`config.mk`:
```
export PLATFORM = ihp-sg13g2
export DESIGN_NAME = fir_mac_4tap
export DESIGN_NICKNAME = d
export VERILOG_FILES = /design/src/rtl/fir_pkg.sv /design/src/rtl/mul_4bit.sv /design/src/rtl/fir_mac_4tap.sv
export SDC_FILE = /design/constraint.sdc
export NUM_CORES = 1
export LEC_CHECK = 0
export ABC_CLOCK_PERIOD_IN_PS = 1700
export BUFFER_PORTS_ARGS = -buffer_cell sg13g2_buf_4
export CAP_MARGIN = 15
export CELL_PAD_IN_SITES_DETAIL_PLACEMENT = 2
export CELL_PAD_IN_SITES_GLOBAL_PLACEMENT = 2
export CORE_MARGIN = 25
export CORE_UTILIZATION = 37
export CTS_CLUSTER_DIAMETER = 60
export DETAILED_ROUTE_END_ITERATION = 8
export PLACE_DENSITY_LB_ADDON = 0.08
export SLEW_MARGIN = 20
export SYNTH_ARGS = -nofsm -noshare
export SYNTH_HDL_FRONTEND = slang
export SYNTH_SLANG_ARGS = --single-unit
```
`constraint.sdc`:
```
create_clock -name clk -period 1.7 [get_ports clk]
set_clock_uncertainty 0.1 [all_clocks]
set_input_delay 0.51 -clock clk [delete_from_list [all_inputs] [get_ports clk]]
set_output_delay 0.51 -clock clk [all_outputs]
set_load 0.05 [all_outputs]
```
`src/rtl/fir_pkg.sv`:
```
// rtl/fir_pkg.sv - shared widths, state encoding and helpers for the 4-tap FIR MAC
//
// Purpose : common definitions imported by fir_mac_4tap.
// Contents: SAMPLE_W/PROD_W/ACC_W/NTAPS widths, tap index width,
//           fir_state_e encoding (IDLE=0, MAC=1, HOLD=2),
//           widen_prod() zero-extends a product to accumulator width.
package fir_pkg;

  localparam int SAMPLE_W = 4;
  localparam int PROD_W   = 8;
  localparam int ACC_W    = 10;
  localparam int NTAPS    = 4;
  localparam int TAP_W    = $clog2(NTAPS);

  // Index of the oldest tap; reaching it ends the MAC sequence.
  localparam logic [TAP_W-1:0] LAST_TAP = TAP_W'(NTAPS - 1);

  typedef enum logic [1:0] {
    IDLE = 2'd0,
    MAC  = 2'd1,
    HOLD = 2'd2
  } fir_state_e;

  // Products are unsigned, so widening is a plain zero-extension.
  function automatic logic [ACC_W-1:0] widen_prod(input logic [PROD_W-1:0] p);
    return {{(ACC_W - PROD_W){1'b0}}, p};
  endfunction

endpackage

```
`src/rtl/mul_4bit.sv`:
```
// rtl/mul_4bit.sv - unsigned 4x4 -> 8 bit combinational multiplier
//
// Purpose : shared multiplier used by the FIR MAC, one product per cycle.
// Ports   : a [3:0] in  - multiplicand (coefficient)
//           b [3:0] in  - multiplier (sample)
//           r [7:0] out - full-width unsigned product a*b
module mul_4bit (
  input  logic [3:0] a,
  input  logic [3:0] b,
  output logic [7:0] r
);

  // Operands are widened first so the product is never truncated.
  assign r = {4'd0, a} * {4'd0, b};

endmodule

```
`src/rtl/fir_mac_4tap.sv`:
```
// rtl/fir_mac_4tap.sv - 4-tap unsigned FIR filter with a single time-shared multiplier
//
// Purpose : accepts one sample in IDLE, walks the four taps through one
//           mul_4bit (one product per cycle), then holds the sum until
//           downstream takes it.
// Params  : C0..C3 - unsigned 4-bit coefficients, C0 on newest sample.
// Ports   : clk             in  - rising-edge clock
//           rst_n           in  - asynchronous active-low reset
//           flush           in  - zero the delay line in IDLE (only with FIR_FLUSH_EN)
//           in_valid        in  - in_sample holds a new sample
//           in_sample [3:0] in  - unsigned input sample
//           in_ready        out - block accepts a sample this cycle (IDLE only)
//           out_valid       out - out_data holds a filter result
//           out_data  [9:0] out - sum of C_k * x_k, k = 0..3
//           out_ready       in  - downstream consumes out_data this cycle
// Config  : FIR_FLUSH_EN adds the flush input; without it the delay line
//           clears only on reset.
module fir_mac_4tap
  import fir_pkg::*;
#(
  parameter logic [SAMPLE_W-1:0] C0 = 4'd1,
  parameter logic [SAMPLE_W-1:0] C1 = 4'd2,
  parameter logic [SAMPLE_W-1:0] C2 = 4'd2,
  parameter logic [SAMPLE_W-1:0] C3 = 4'd1
) (
  input  logic                clk,
  input  logic                rst_n,
`ifdef FIR_FLUSH_EN
  input  logic                flush,
`endif
  input  logic                in_valid,
  input  logic [SAMPLE_W-1:0] in_sample,
  output logic                in_ready,
  output logic                out_valid,
  output logic [ACC_W-1:0]    out_data,
  input  logic                out_ready
);

  fir_state_e          state_q, state_d;
  logic [SAMPLE_W-1:0] x0_q, x0_d;
  logic [SAMPLE_W-1:0] x1_q, x1_d;
  logic [SAMPLE_W-1:0] x2_q, x2_d;
  logic [SAMPLE_W-1:0] x3_q, x3_d;
  logic [ACC_W-1:0]    acc_q, acc_d;
  logic [TAP_W-1:0]    tap_q, tap_d;
  logic [ACC_W-1:0]    out_data_q, out_data_d;
  logic                out_valid_q, out_valid_d;

  logic                flush_w;
  logic [SAMPLE_W-1:0] coef_sel;
  logic [SAMPLE_W-1:0] samp_sel;
  logic [PROD_W-1:0]   prod;
  logic [ACC_W-1:0]    acc_sum;

`ifdef FIR_FLUSH_EN
  assign flush_w = flush;
`else
  assign flush_w = 1'b0;
`endif

  // Coefficient and sample for the current tap feed the one multiplier.
  always_comb begin
    coef_sel = C0;
    samp_sel = x0_q;
    case (tap_q)
      2'd0: begin coef_sel = C0; samp_sel = x0_q; end
      2'd1: begin coef_sel = C1; samp_sel = x1_q; end
      2'd2: begin coef_sel = C2; samp_sel = x2_q; end
      2'd3: begin coef_sel = C3; samp_sel = x3_q; end
      default: begin coef_sel = C0; samp_sel = x0_q; end
    endcase
  end

  mul_4bit u_mul (
    .a (coef_sel),
    .b (samp_sel),
    .r (prod)
  );

  assign acc_sum = acc_q + widen_prod(prod);

  always_comb begin
    state_d     = state_q;
    x0_d        = x0_q;
    x1_d        = x1_q;
    x2_d        = x2_q;
    x3_d        = x3_q;
    acc_d       = acc_q;
    tap_d       = tap_q;
    out_data_d  = out_data_q;
    out_valid_d = out_valid_q;

    case (state_q)
      IDLE: begin
        // Flush wins over a simultaneous sample, which stays unaccepted.
        if (flush_w) begin
          x0_d = '0;
          x1_d = '0;
          x2_d = '0;
          x3_d = '0;
        end else if (in_valid) begin
          x3_d    = x2_q;
          x2_d    = x1_q;
          x1_d    = x0_q;
          x0_d    = in_sample;
          acc_d   = '0;
          tap_d   = '0;
          state_d = MAC;
        end
      end

      MAC: begin
        acc_d = acc_sum;
        tap_d = tap_q + TAP_W'(1);
        if (tap_q == LAST_TAP) begin
          // The last product goes straight into out_data so the result is
          // visible on the same edge the sequence finishes.
          out_data_d  = acc_sum;
          out_valid_d = 1'b1;
          tap_d       = '0;
          state_d     = HOLD;
        end
      end

      HOLD: begin
        if (out_valid_q && out_ready) begin
          out_valid_d = 1'b0;
          state_d     = IDLE;
        end
      end

      default: begin
        state_d     = IDLE;
        out_valid_d = 1'b0;
      end
    endcase
  end

  always_ff @(posedge clk or negedge rst_n) begin
    if (!rst_n) begin
      state_q     <= IDLE;
      x0_q        <= '0;
      x1_q        <= '0;
      x2_q        <= '0;
      x3_q        <= '0;
      acc_q       <= '0;
      tap_q       <= '0;
      out_data_q  <= '0;
      out_valid_q <= 1'b0;
    end else begin
      state_q     <= state_d;
      x0_q        <= x0_d;
      x1_q        <= x1_d;
      x2_q        <= x2_d;
      x3_q        <= x3_d;
      acc_q       <= acc_d;
      tap_q       <= tap_d;
      out_data_q  <= out_data_d;
      out_valid_q <= out_valid_d;
    end
  end

  assign in_ready  = (state_q == IDLE);
  assign out_valid = out_valid_q;
  assign out_data  = out_data_q;

endmodule

```
==> summary by stage, run 1 <==
Die
The initial core utilization is 0.387. The die covers 23100 um^2. The vertical die dimension is 152 um.

The placeable core region is between 9000 and 10000 um^2. The number of ports placed on the die boundary is 20. The flow inserted 0 tap cells. The die outline width is roughly 150 um. Row generation in the floorplan step produced 26 rows.

STA
The total count of hold-check failures in the final report is 0. The transition at the pin with the smallest max-transition slack is 305 ps. The number of max-fanout violations in the final report is 0. The worst path in the final design needs a cycle of about 1700 ps, including I/O delays and setup. Derived from the worst setup path, the maximum achievable clock frequency is 0.589 GHz. Setup repair after global routing could not meet its margin everywhere. Of the available clock period, the critical path in the final layout requires 0.998. The final-report max-slew violation count is 0.

The final worst slack is roughly 2.6 ps. The worst slew slack as a fraction of its limit is 0.878. Setup violations remaining at the end of the flow were counted as 0.

Drt
The post-detailed-route DRC marker count is 0. Across all layers, the routed design uses 1738 vias. The routed wirelength normalized by instance count is slightly below 30 um. The initial detailed-routing violation count is 60. The wire length after detailed routing is 8140 um. The number of detailed-route iterations in the first pass is 4. The antenna violation net count after detailed routing is 0. Dividing the detail-routed via count by the number of cells gives between 6 and 7.

Worst setup path
STA classifies the critical path endpoint as a register. Walking the worst path, the cells encountered are buf_8 > mux4_1 > nand3_1 > a221oi_1 > o21ai_1 > buf_2 > nand2_1 > mux2_1 > a21o_1. Data on the critical path is required at its endpoint by approximately 1700 ps. Along the worst path, the maximum fanout reaches 5. The buffer and inverter count on the worst path is 2.

The signal arrival time at the worst endpoint is 1720 ps. The critical path is of the register to register type. In this run the critical register-to-register path is launched from tap_q[1]. In this design, the stage delay of the slowest critical-path cell is around 250 ps. The most critical setup path has its startpoint at tap_q[1]. STA classifies the critical path startpoint as a register. Grouping stages by cell kind, the critical path spends the most delay in multiplexers. The largest individual stage delay along the critical path comes from the cell mux4_1.

Power and ir drop
The portion of total power attributed to the clock network is 0.093. The sequential group share of total power is 0.466. The maximum VDD drop is approximately 6.5 mV.

The total leakage power is 351 nW. Dividing total power by cell area gives a power density of 1030 nW/um^2. The switching power is 1.62 mW. The share of total power dissipated in combinational logic is 0.441. The fraction of power spent switching nets is 0.340. The internal portion of the total power is roughly 3.1 mW.

CTS
Clock latency on the worst-skew pair, taken at its later pin, is approximately 230 ps. The number of clock sinks is 41. The CTS H-tree depth is 3.

The clock tree root driver cell is buf_4. The hold buffer count at CTS is 0. TritonCTS built the clock tree. The number of clock buffers added by TritonCTS is 9.

The longest clock path from root to sink contains 2 buffers. Clock-pin slew was measured on the worst setup and hold paths at 50 ps.

Yosys
After synthesis the netlist holds a flip-flop and latch count of between 40 and 50. After technology mapping, the gate count stands at 212. The total standard cell area after synthesis is just under 4000 um^2. The portion of the post-synthesis area used by sequential elements is 0.521. Dividing the synthesized area by the synthesized cell count gives 18.2 um^2. The number of nets produced by synthesis is 220. The cell taking the most area after synthesis is dfrbpq_1.

The number of synthesis warnings is 1. The post-synthesis cell type count is 27. The share of synthesized area in the top cell type comes to 0.521.

By area the synthesized netlist is led by dfrbpq_1 52%, mux2_1 8.0%, o21ai_1 4.7%.

Global route
The via count of the first global-routing pass is approximately 1800. The largest net degree at the start of global routing is 9. The first global-routing pass estimated ~13000 um of wire. The residual overflow from global routing is 0. The total global-route track usage is 0.0493. The number of antenna violations at the first check in global routing is 0.

Layout
From synthesis to final layout, the design area changed by 19.5%. The fill cell total of the finished layout is 651. The post-layout instance count excluding filler cells is between 200 and 300. Of the cells placed in the final design, the portion with a size suffix greater than 1 is 0.170. At the end of the flow, the number of nets in the layout was 285. The area taken by flip-flops and latches is 2010 um^2. The area occupied by multi-input gates is 1660 um^2. The repair_antennas step left the layout with diodes totalling 0.

Place
In this run the tool buffered the top-level ports with 19 buffer cells. The post-detailed-placement half-perimeter wirelength is roughly 6100 um. At the end of routability-driven placement, the weighted congestion stood at approximately 0.46. The number of placed cells counting well taps is 249. At the placement stage, the worst setup path has a slack of -67.6 ps.

Outcome
The flow ran to the end, and the final reports show no timing, DRC or antenna violations.

Hold path
In this run the most critical hold path is launched from out_data[4]. The tightest min-delay check is of the register to register type.

Job
The tool flagged a number of max-cap violations equal to 0.
-- power by group through the flow --
| stage | Sequential, mW | Clock [mW] | Combinational, mW |
|---|---|---|---|
| global placement | 2.20 | 0 | 1.85 |
| detailed placement | 2.23 | 0 | 1.95 |
| floorplan | 2.29 | 0 | 1.23 |
| CTS | 2.22 | 0.463 | 1.99 |
| global route | 2.27 | 0.505 | 2.31 |
| finish | 2.22 | 0.444 | 2.10 |
-- layer usage --
metal   global-route usage  vias to the layer above  part of all wire  routed length, um
Metal5                   0                        -                 0                  0
Metal1                   -                      906                 -                  -
Metal4                   0                        0            0.0086                 70
Metal2               0.137                      820              0.60               4890
Metal3              0.0683                       12              0.39               3170
-- metrics by stage --
step / cell area (um^2) / hold WS (ps) / setup TNS [ps] / total power [mW] / utilization
finish: 4600 / 193 / 0 / 4.76 / 0.463
global route: 4600 / 205 / -1120 / 5.09 / 0.463
CTS: 4470 / 198 / 0 / 4.68 / 0.449
detailed placement: 4250 / 185 / -293 / 4.18 / 0.427
global placement: 4250 / 174 / 0 / 4.05 / 0.427
floorplan: 3850 / 172 / 0 / 3.53 / -
-- what timing repair did --
action | 4_1_cts | 5_1_grt
resized for setup | 5 | 9
pin swaps | 2 | 14
setup buffers | 5 | 12
endpoints found under the setup margin | 11 | 13
-- layout by cell type (no fill, tap or decap) --
cell | Yosys | final
a221oi_1 | 1 | 1
nor2_1 | 8 | 7
nor2_2 | 0 | 1
o21ai_1 | 20 | 20
nand2b_1 | 1 | 1
mux4_1 | 3 | 3
and2_1 | 4 | 4
or3_1 | 4 | 4
inv_1 | 18 | 25
a21oi_1 | 9 | 6
nor2b_2 | 0 | 1
a21oi_2 | 0 | 3
and2_2 | 1 | 1
nand4_1 | 3 | 3
xor2_1 | 4 | 4
buf_2 | 0 | 6
or4_1 | 2 | 2
dfrbpq_2 | 0 | 2
dfrbpq_1 | 41 | 39
nor3_2 | 0 | 1
a22oi_1 | 8 | 8
nand2_1 | 24 | 23
mux2_1 | 17 | 17
mux2_2 | 1 | 1
buf_1 | 8 | 36
nor2b_1 | 4 | 3
nand3b_1 | 1 | 1
nand2_2 | 0 | 1
a21o_1 | 3 | 3
buf_4 | 1 | 28
nand3_1 | 11 | 11
xnor2_1 | 9 | 9
buf_8 | 0 | 3
nor3_1 | 5 | 4
-- cell type report --
| class | count | share of cell area |
|---|---|---|
| inverters | 18 | 0.0213 |
| clock buffers | 9 | 0.0284 |
| repair buffers | 64 | 0.144 |
| flip-flops and latches | 41 | 0.437 |
| multi-input cells | 143 | 0.361 |
| clock inverters | 7 | 0.00827 |
-- registers in the layout, indices dropped and copies added (netlist names) --
name / flops
tap_q: 2
state_q: 2
x3_q: 4
out_data: 10
x1_q: 4
acc_q: 10
x0_q: 4
x2_q: 4
out_valid: 1
-- cells in the mapped netlist (all sizes together) --
cell / count
a21o: 3
a21oi: 9
a221oi: 1
a22oi: 8
and2: 5
buf: 10
dfrbpq: 41
inv: 18
mux2: 18
mux4: 3
nand2: 24
nand2b: 1
nand3: 11
nand3b: 1
nand4: 3
nor2: 8
nor2b: 4
nor3: 5
o21ai: 20
or3: 4
or4: 2
xnor2: 9
xor2: 4
-- final timing paths --
kind	to	slack [ps]	cells after the start
max in group asynchronous	out_valid	780	2
min in group asynchronous	out_data[4]	400	1
worst max-delay path	acc_q[7]	3	9
worst min register to register	out_data[4]	190	2
worst max register to register	acc_q[7]	3	9
worst min-delay path	out_data[4]	190	2
-- worst min-delay path: stages (launching register included) --
cell      delay, ps
dfrbpq_1        180
nand2_1          40
o21ai_1          40
-- cells by family (layout without fill, tap and decap cells) --
family | Yosys count | in the layout | share of synthesized area
buffers and inverters | 28 | 98 | 0.0560
AOI/OAI and AO/OA | 41 | 41 | 0.104
DFF | 41 | 41 | 0.521
muxes | 21 | 21 | 0.115
xor gates and xnor gates | 13 | 13 | 0.0490
and+or+nand+nor | 68 | 68 | 0.154
No activity file was read; power rests on OpenSTA's default activity.
==> run 2, diff against run 1 <==
--- a/config.mk
+++ b/config.mk
@@ -6,14 +6,14 @@
 export NUM_CORES = 1
 export LEC_CHECK = 0
 export ABC_CLOCK_PERIOD_IN_PS = 1700
-export BUFFER_PORTS_ARGS = -buffer_cell sg13g2_buf_4
 export CAP_MARGIN = 15
 export CELL_PAD_IN_SITES_DETAIL_PLACEMENT = 2
 export CELL_PAD_IN_SITES_GLOBAL_PLACEMENT = 2
 export CORE_MARGIN = 25
-export CORE_UTILIZATION = 37
+export CORE_UTILIZATION = 39
 export CTS_CLUSTER_DIAMETER = 60
 export DETAILED_ROUTE_END_ITERATION = 8
+export DONT_BUFFER_PORTS = 1
 export PLACE_DENSITY_LB_ADDON = 0.08
 export SLEW_MARGIN = 20
 export SYNTH_ARGS = -nofsm -noshare
==> run 2 against run 1 <==
Compared with the run above:
- the flow now finishes with violations (setup timing)
- design area shrank 5.3%
- setup slack lost 46 ps
- sequential share of layout area is 2.4 points higher
- global-route usage is essentially flat
- critical path type unchanged
- highest routed layer unchanged
==> summary by stage, run 2 (synthesis gave the netlist of run 1 again) <==
STA
The worst slack on hold paths came to 210 ps (+16.8 ps). The final worst slack was -43.8 ps (-46.4 ps). The number of max-fanout violations in the final report came to 0 (unchanged). The number of endpoints failing setup at the final stage came to 7 (+7). The maximum achievable frequency is 0.573 GHz (-2.7%).

The total count of hold-check failures in the final report was 0 (unchanged). The worst slew slack as a fraction of its limit is 0.824 (-0.0547). The final critical-path required period is 1740 ps (+46.4 ps). Setup repair after global routing could not meet its margin everywhere. The period utilization is 1.03 (+0.0273).

The transition at the pin with the smallest max-transition slack is 442 ps (+137 ps). The final-report max-slew violation count is 0 (unchanged).

Die
The die outline width is 149 um (-1.7%). The number of ports placed on the die boundary is 20 (unchanged). The tap cell count is 0 (unchanged). The initial core utilization was 0.412 (+0.0253). The placeable core region came to 9340 um^2 (-6.1%). The number of placement rows is 25 (-3.8%). The area enclosed by the die boundary came to 22300 um^2 (-3.5%).

The vertical die dimension is 149 um (-1.7%).

Job
The total of max-cap violations is 0 (unchanged).

Worst setup path
The critical path's largest stage delay was 270 ps (+20 ps). The critical path goes through buf_2 > buf_1 > mux4_1 > nand2_2 > a21oi_1 > o21ai_1 > o21ai_1 > buf_2 > buf_2 > nand2_2 > mux2_1 > a21o_1. The largest fanout on the critical path is 6 (+1).

STA classifies the critical path endpoint as a register. The cell class contributing the biggest share of worst-path delay is multiplexers. The worst setup path is launched from a register. The internal reg-to-reg setup slack is -40 ps (-50 ps). The cell type of the slowest stage on the worst timing path is mux4_1.

The critical path start-end classification is register to register. The most prevalent standard cell on the critical path is buf_2. The signal arrival time at the worst endpoint was 1770 ps (+50 ps). The required time of the worst setup path is 1720 ps (about the same). The buffer and inverter count on the worst path is 4 (+2).

Layout
In the layout the commonest cells are 39 x dfrbpq_1, 37 x buf_1, 24 x inv_1. The post-layout utilization of the core is 0.467 (+0.00416). The area taken by flip-flops and latches came to 2010 um^2 (unchanged).

The most common cell after layout, fill and taps aside is dfrbpq_1. The share of layout cells above drive strength 1 came to 0.139 (-0.0316). The area occupied by multi-input gates was 1680 um^2 (+1.2%).

The count of inserted antenna diode cells was 0 (unchanged). The fill cell total of the finished layout came to 600 (-7.8%). The number of nets in the layout is 270 (-5.3%).

The area growth from synthesis to layout is 13.2%.

CTS
The maximum count of clock buffers along a single path came to 2 (unchanged). The clock tree root driver cell is buf_4. The later-pin clock latency in the skew report is 240 ps (about the same). The CTS H-tree depth is 3 (unchanged). TritonCTS built the clock tree. The TritonCTS buffer count is 9 (unchanged).

The number of clock sinks is 41 (unchanged). The clock-pin slew on the worst setup and hold paths is 50 ps (about the same).

Outcome
The run finished, with violations left. The final reports fail on setup timing.

Drt
The initial detailed-routing violation count came to 65 (+8.3%). The wire length after detailed routing is 7950 um (-2.3%). The number of vias per cell is 6.31 (+2.3%). The routed length on Metal2 is 4450 um (-9.1%). The Metal3 wire length is 3430 um (+8.2%). The post-detailed-route DRC marker count was 0 (unchanged).

The antenna violation net count after detailed routing came to 0 (unchanged). The sum of Metal4 wire segment lengths after detailed routing came to 67 um (-4.3%). The number of vias in the routed layout came to 1684 (-3.1%). The routed wirelength normalized by instance count was 29.8 um (+3.2%). The number of detailed-route iterations in the first pass is 4 (unchanged).

Global route
The number of antenna violations at the first check in global routing is 0 (unchanged). The via count of the first global-routing pass is 1804 (-2.2%). The residual overflow from global routing is 0 (unchanged).

The largest net degree at the start of global routing came to 42 (+33). The global-route wire length before repair is 12000 um (-6.3%). The total global-route track usage is 0.0496 (+0.000232).

Place
The routability-driven placement congestion ratio is 0.492 (+6.5%). The placement-stage worst setup slack is -103 ps (-35.3 ps). The quantity of I/O buffers inserted on ports is 0 (-19). The post-detailed-placement half-perimeter wirelength came to 5430 um (-11%).

Hold path
The path class of the tightest hold or removal check is register to register.
run 2: cell types whose count changed in the layout (fill, tap and decap cells not counted), moves of 2 or more:
cell,change
buf_2,+4
buf_4,-18
buf_8,-2
nand2_1,-3
nand2_2,+3
nor3_1,-2
nor3_2,+2
run 2: worst paths after layout:
path,start,to,cells after the start
setup / recovery,tap_q[1],acc_q[7],12
hold / removal,x2_q[1],x2_q[1],2
setup reg to reg,tap_q[1],acc_q[7],12
hold reg to reg,x2_q[1],x2_q[1],2
max in group asynchronous,rst_n,out_data[2],0
min in group asynchronous,rst_n,out_data[5],0
run 2: tightest hold or removal path, delay by kind of cell, from the launching register on:
kind	cells	cell delay [ps]
flops	1	190
simple gates	1	40
compound gates	1	40
run 2: layout make-up:
cell class	count	share of cell area
clock inverters	7	0.00874
flip-flops and latches	41	0.461
repair buffers	49	0.0911
inverters	18	0.0229
multi-input cells	143	0.386
clock buffers	9	0.0300
run 2: routing by layer:
metal / vias to the layer above / share of wire / global-route usage
Metal1: 873 / - / -
Metal2: 796 / 0.56 / 0.128
Metal5: - / 0 / 0
Metal3: 15 / 0.43 / 0.0764
Metal4: 0 / 0.0084 / 0
run 2: stage by stage:
stage	TNS [ps]	cells	instance area, um^2
3_3_place_gp	-4.48	231	3970
4_1_cts	-17.0	254	4210
3_5_place_dp	-708	231	3970
5_1_grt	-1900	267	4360
6_report	-105	267	4360
2_1_floorplan	0	212	3850
run 2: timing repair:
action	CTS	global route
endpoints found under the setup margin	12	14
hold buffers	0	0
hold endpoints to repair	0	0
cloned	0	0
resized for setup	6	14
pin swaps	5	19
setup buffers	7	13
Power of run 2 is not shown: default switching activity piles up to over one toggle a cycle in this logic, so the estimate is an artifact.
==> run 3, diff against run 2 <==
--- a/config.mk
+++ b/config.mk
@@ -5,16 +5,17 @@
 export SDC_FILE = /design/constraint.sdc
 export NUM_CORES = 1
 export LEC_CHECK = 0
+export ABC_AREA = 1
 export ABC_CLOCK_PERIOD_IN_PS = 1700
 export CAP_MARGIN = 15
 export CELL_PAD_IN_SITES_DETAIL_PLACEMENT = 2
 export CELL_PAD_IN_SITES_GLOBAL_PLACEMENT = 2
 export CORE_MARGIN = 25
-export CORE_UTILIZATION = 39
+export CORE_UTILIZATION = 37
 export CTS_CLUSTER_DIAMETER = 60
 export DETAILED_ROUTE_END_ITERATION = 8
 export DONT_BUFFER_PORTS = 1
-export PLACE_DENSITY_LB_ADDON = 0.08
+export PLACE_DENSITY = 0.75
 export SLEW_MARGIN = 20
 export SYNTH_ARGS = -nofsm -noshare
 export SYNTH_HDL_FRONTEND = slang
==> run 3 against run 2 <==
Compared with the run above:
- critical path depth up 5
- utilization fell by 1.9 points
- non-clock buffer count grew 4
- clock-buffer cell count is the same
- sequential cell count stayed put
- highest routed layer unchanged
- register-to-register slack got worse by 180 ps
- design area shrank 5.5%
- the run still ends with setup timing unresolved
- cell count rose by 5.2%
==> summary by stage, run 3 <==
Global route
The via count of the first global-routing pass is 1781 (-1.3%). The total global-route track usage is 0.0517 (+0.00212). The number of antenna violations at the first check in global routing is 0 (unchanged). The largest net degree at the start of global routing was 42 (unchanged).

The global-route wire length before repair is 12300 um (+2.2%). The residual overflow from global routing is 0 (unchanged).

STA
The setup total negative slack is -1620 ps (-1510 ps). The total count of hold-check failures in the final report is 0 (unchanged). The period utilization is 1.13 (+0.105).

The final worst slack came to -222 ps (-178 ps). The worst slew slack as a fraction of its limit is 0.899 (+0.0753). The number of max-fanout violations in the final report came to 0 (unchanged).

Setup repair after global routing could not meet its margin everywhere. The worst slack on hold paths is 200 ps (-9.94 ps). The transition at the pin with the smallest max-transition slack is 253 ps (-189 ps).

The maximum achievable frequency is 0.520 GHz (-9.3%). The number of endpoints failing setup at the final stage is 12 (+5). The final-report max-slew violation count was 0 (unchanged). The final critical-path required period came to 1920 ps (+178 ps).

Worst setup path
The type of element capturing the critical path is a register. The depth of the most critical reg-to-reg path is 17 (+5). The critical path start-end classification is register to register. The nature of the critical path startpoint is a register. The signal arrival time at the worst endpoint is 1920 ps (+150 ps). The required time of the worst setup path is 1700 ps (-20 ps). The worst reg2reg path startpoint is tap_q[0].

The largest fanout on the critical path was 5 (-1). The terminus of the critical flop-to-flop path is out_data[8]. The internal reg-to-reg setup slack is -220 ps (-180 ps).

CTS
The CTS H-tree depth is 3 (unchanged). CTS placed an instance of buf_4 at the clock tree root. The maximum count of clock buffers along a single path is 2 (unchanged). The TritonCTS buffer count is 9 (unchanged). The number of clock sinks came to 41 (unchanged). The later-pin clock latency in the skew report is 240 ps (about the same). TritonCTS built the clock tree.

The clock-pin slew on the worst setup and hold paths was 50 ps (about the same).

Drt
The antenna violation net count after detailed routing is 0 (unchanged). The number of vias in the routed layout is 1666 (-1.1%). The number of vias per cell is 5.93 (-6.0%). The post-detailed-route DRC marker count came to 0 (unchanged). The routed wirelength normalized by instance count is 28.2 um (-5.3%). The number of detailed-route iterations in the first pass is 4 (unchanged). The wire length after detailed routing is 7930 um (-0.31%). The initial detailed-routing violation count was 103 (+58%).

Die
The area enclosed by the die boundary is 21900 um^2 (-2.0%). The initial core utilization was 0.385 (-0.0270). The tap cell count is 0 (unchanged). The vertical die dimension is 148 um (-0.98%). The number of ports placed on the die boundary is 20 (unchanged). The die outline width is 148 um (-0.98%). The number of placement rows is 25 (unchanged).

The placeable core region is 9210 um^2 (-1.5%).

Power and ir drop
Power spread over the standard cell area amounts to approximately 1100 nW/um^2. The maximum VDD drop is 13.8 mV. For this design the static power due to leakage is between 300 and 400 nW.

The final total power is 4.35 mW.

Yosys
The top flip-flop cell by instance count after synthesis is dfrbpq_1. After synthesis, the cell types taking the most area are dfrbpq_1 57%, nand2_1 9.8%, o21ai_1 7.7%. The total standard cell area after synthesis was 3550 um^2 (-7.9%). The post-synthesis area per instance is 16.3 um^2 (-10%). Yosys instantiated no cell more often than nand2_1. Of all cell types, the one taking the most synthesized area is dfrbpq_1.

The post-synthesis cell type count is 21 (-22%). By count the netlist is led by 48 x nand2_1, 41 x dfrbpq_1, 30 x o21ai_1. The portion of the post-synthesis area used by sequential elements is 0.566 (+0.0448). The count of state elements after synthesis is 41 (unchanged).

The number of cells produced by synthesis is 218 (+2.8%). The number of nets produced by synthesis is 226 (+2.7%). The number of synthesis warnings is 1 (unchanged). The fraction of synthesized cell area taken by the top area cell type is 0.566 (+0.0448).

Place
The post-detailed-placement half-perimeter wirelength is 5260 um (-3.2%). The placement-stage worst setup slack was -141 ps (-38.0 ps). The placed standard-cell area was 3750 um^2 (-5.5%). The routability-driven placement congestion ratio is 0.481 (-2.3%).

The number of placed cells counting well taps was 249 (+7.8%). The quantity of I/O buffers inserted on ports is 0 (unchanged).

Hold path
The hold path startpoint is x3_q[3]. The min-delay analysis places its worst path in the category register to register. The number of instances on the worst hold path is 2 (unchanged). The endpoint with the worst hold slack is x3_q[3].

Layout
The area taken by flip-flops and latches is 2010 um^2 (unchanged). The area occupied by multi-input gates is 1350 um^2 (-20%). The share of layout cells above drive strength 1 is 0.121 (-0.0176). The fill cell total of the finished layout came to 623 (+3.8%).

The count of inserted antenna diode cells is 0 (unchanged). The library cells used most frequently in the layout, excluding fill and tap cells, are 46 x buf_1, 44 x nand2_1, 39 x dfrbpq_1. The post-layout utilization of the core is 0.448 (-0.0191).

The area growth from synthesis to layout is 16.2%. The post-route standard cell area excluding fillers was 4120 um^2 (-5.5%). The number of nets in the layout was 284 (+5.2%). The post-layout instance count excluding filler cells was 281 (+5.2%). The library cell used most frequently in the layout, excluding fill and tap cells, is buf_1.

Job
The total of max-cap violations is 0 (unchanged).

Outcome
The flow ran to the end, but the final reports show violations. The final reports fail on setup timing.
-- run 3: worst max path at each step --
stage	start	to
6_report	tap_q[0]	out_data[8]
3_5_place_dp	tap_q[0]	out_data[8]
4_1_cts	tap_q[0]	out_data[8]
3_3_place_gp	tap_q[1]	acc_q[8]
2_1_floorplan	tap_q[0]	out_data[9]
5_1_grt	tap_q[0]	out_data[9]
-- run 3: where the power goes --
| part | internal [mW] | switching (mW) |
|---|---|---|
| Combinational | 0.676 | 0.957 |
| Sequential | 1.90 | 0.359 |
| Clock | 0.207 | 0.243 |
| Total | 2.79 | 1.56 |
-- run 3: kinds of logic (layout without fill, tap and decap cells) --
kind of cell           count (synthesis)  count (layout)  synth area share
AO/OA/AOI/OAI                         49              49             0.129
XOR/XNOR                              10              10            0.0409
buffers and inverters                 31              94            0.0654
flip-flops                            41              41             0.566
multiplexers                           2               2            0.0102
AND/OR/NAND/NOR                       85              85             0.189
-- run 3: metal layers --
metal   wire, um  track usage  vias to the layer above
Metal4       160      0.00232                        0
Metal1         -            -                      864
Metal2      4860        0.146                      780
Metal5         0            0                        -
Metal3      2910       0.0685                       22
-- run 3: critical path, cell delays in order, from the launching register on --
cell	delay, ps
dfrbpq_2	220
buf_8	90
inv_8	20
nand3_1	100
buf_1	110
nand3_1	80
a21oi_2	80
o21ai_1	120
nand2_1	80
nand2_2	50
nand2_2	50
nand2_2	40
nand3_1	150
nand2_2	90
nand2_2	60
o21ai_1	140
nand3_1	120
o21ai_1	70
-- run 3: cell type report --
| cell class | instances | area share |
|---|---|---|
| clock buffers | 9 | 0.0317 |
| multi-input cells | 146 | 0.327 |
| flip-flops and latches | 41 | 0.488 |
| inverters | 25 | 0.0370 |
| clock inverters | 7 | 0.00924 |
| repair buffers | 53 | 0.107 |
-- run 3: repair_timing --
| action | in CTS | in global routing |
|---|---|---|
| pin swaps | 8 | 12 |
| hold buffers | 0 | 0 |
| setup buffers | 17 | 6 |
| resized for setup | 10 | 7 |
| setup endpoints to repair | 8 | 16 |
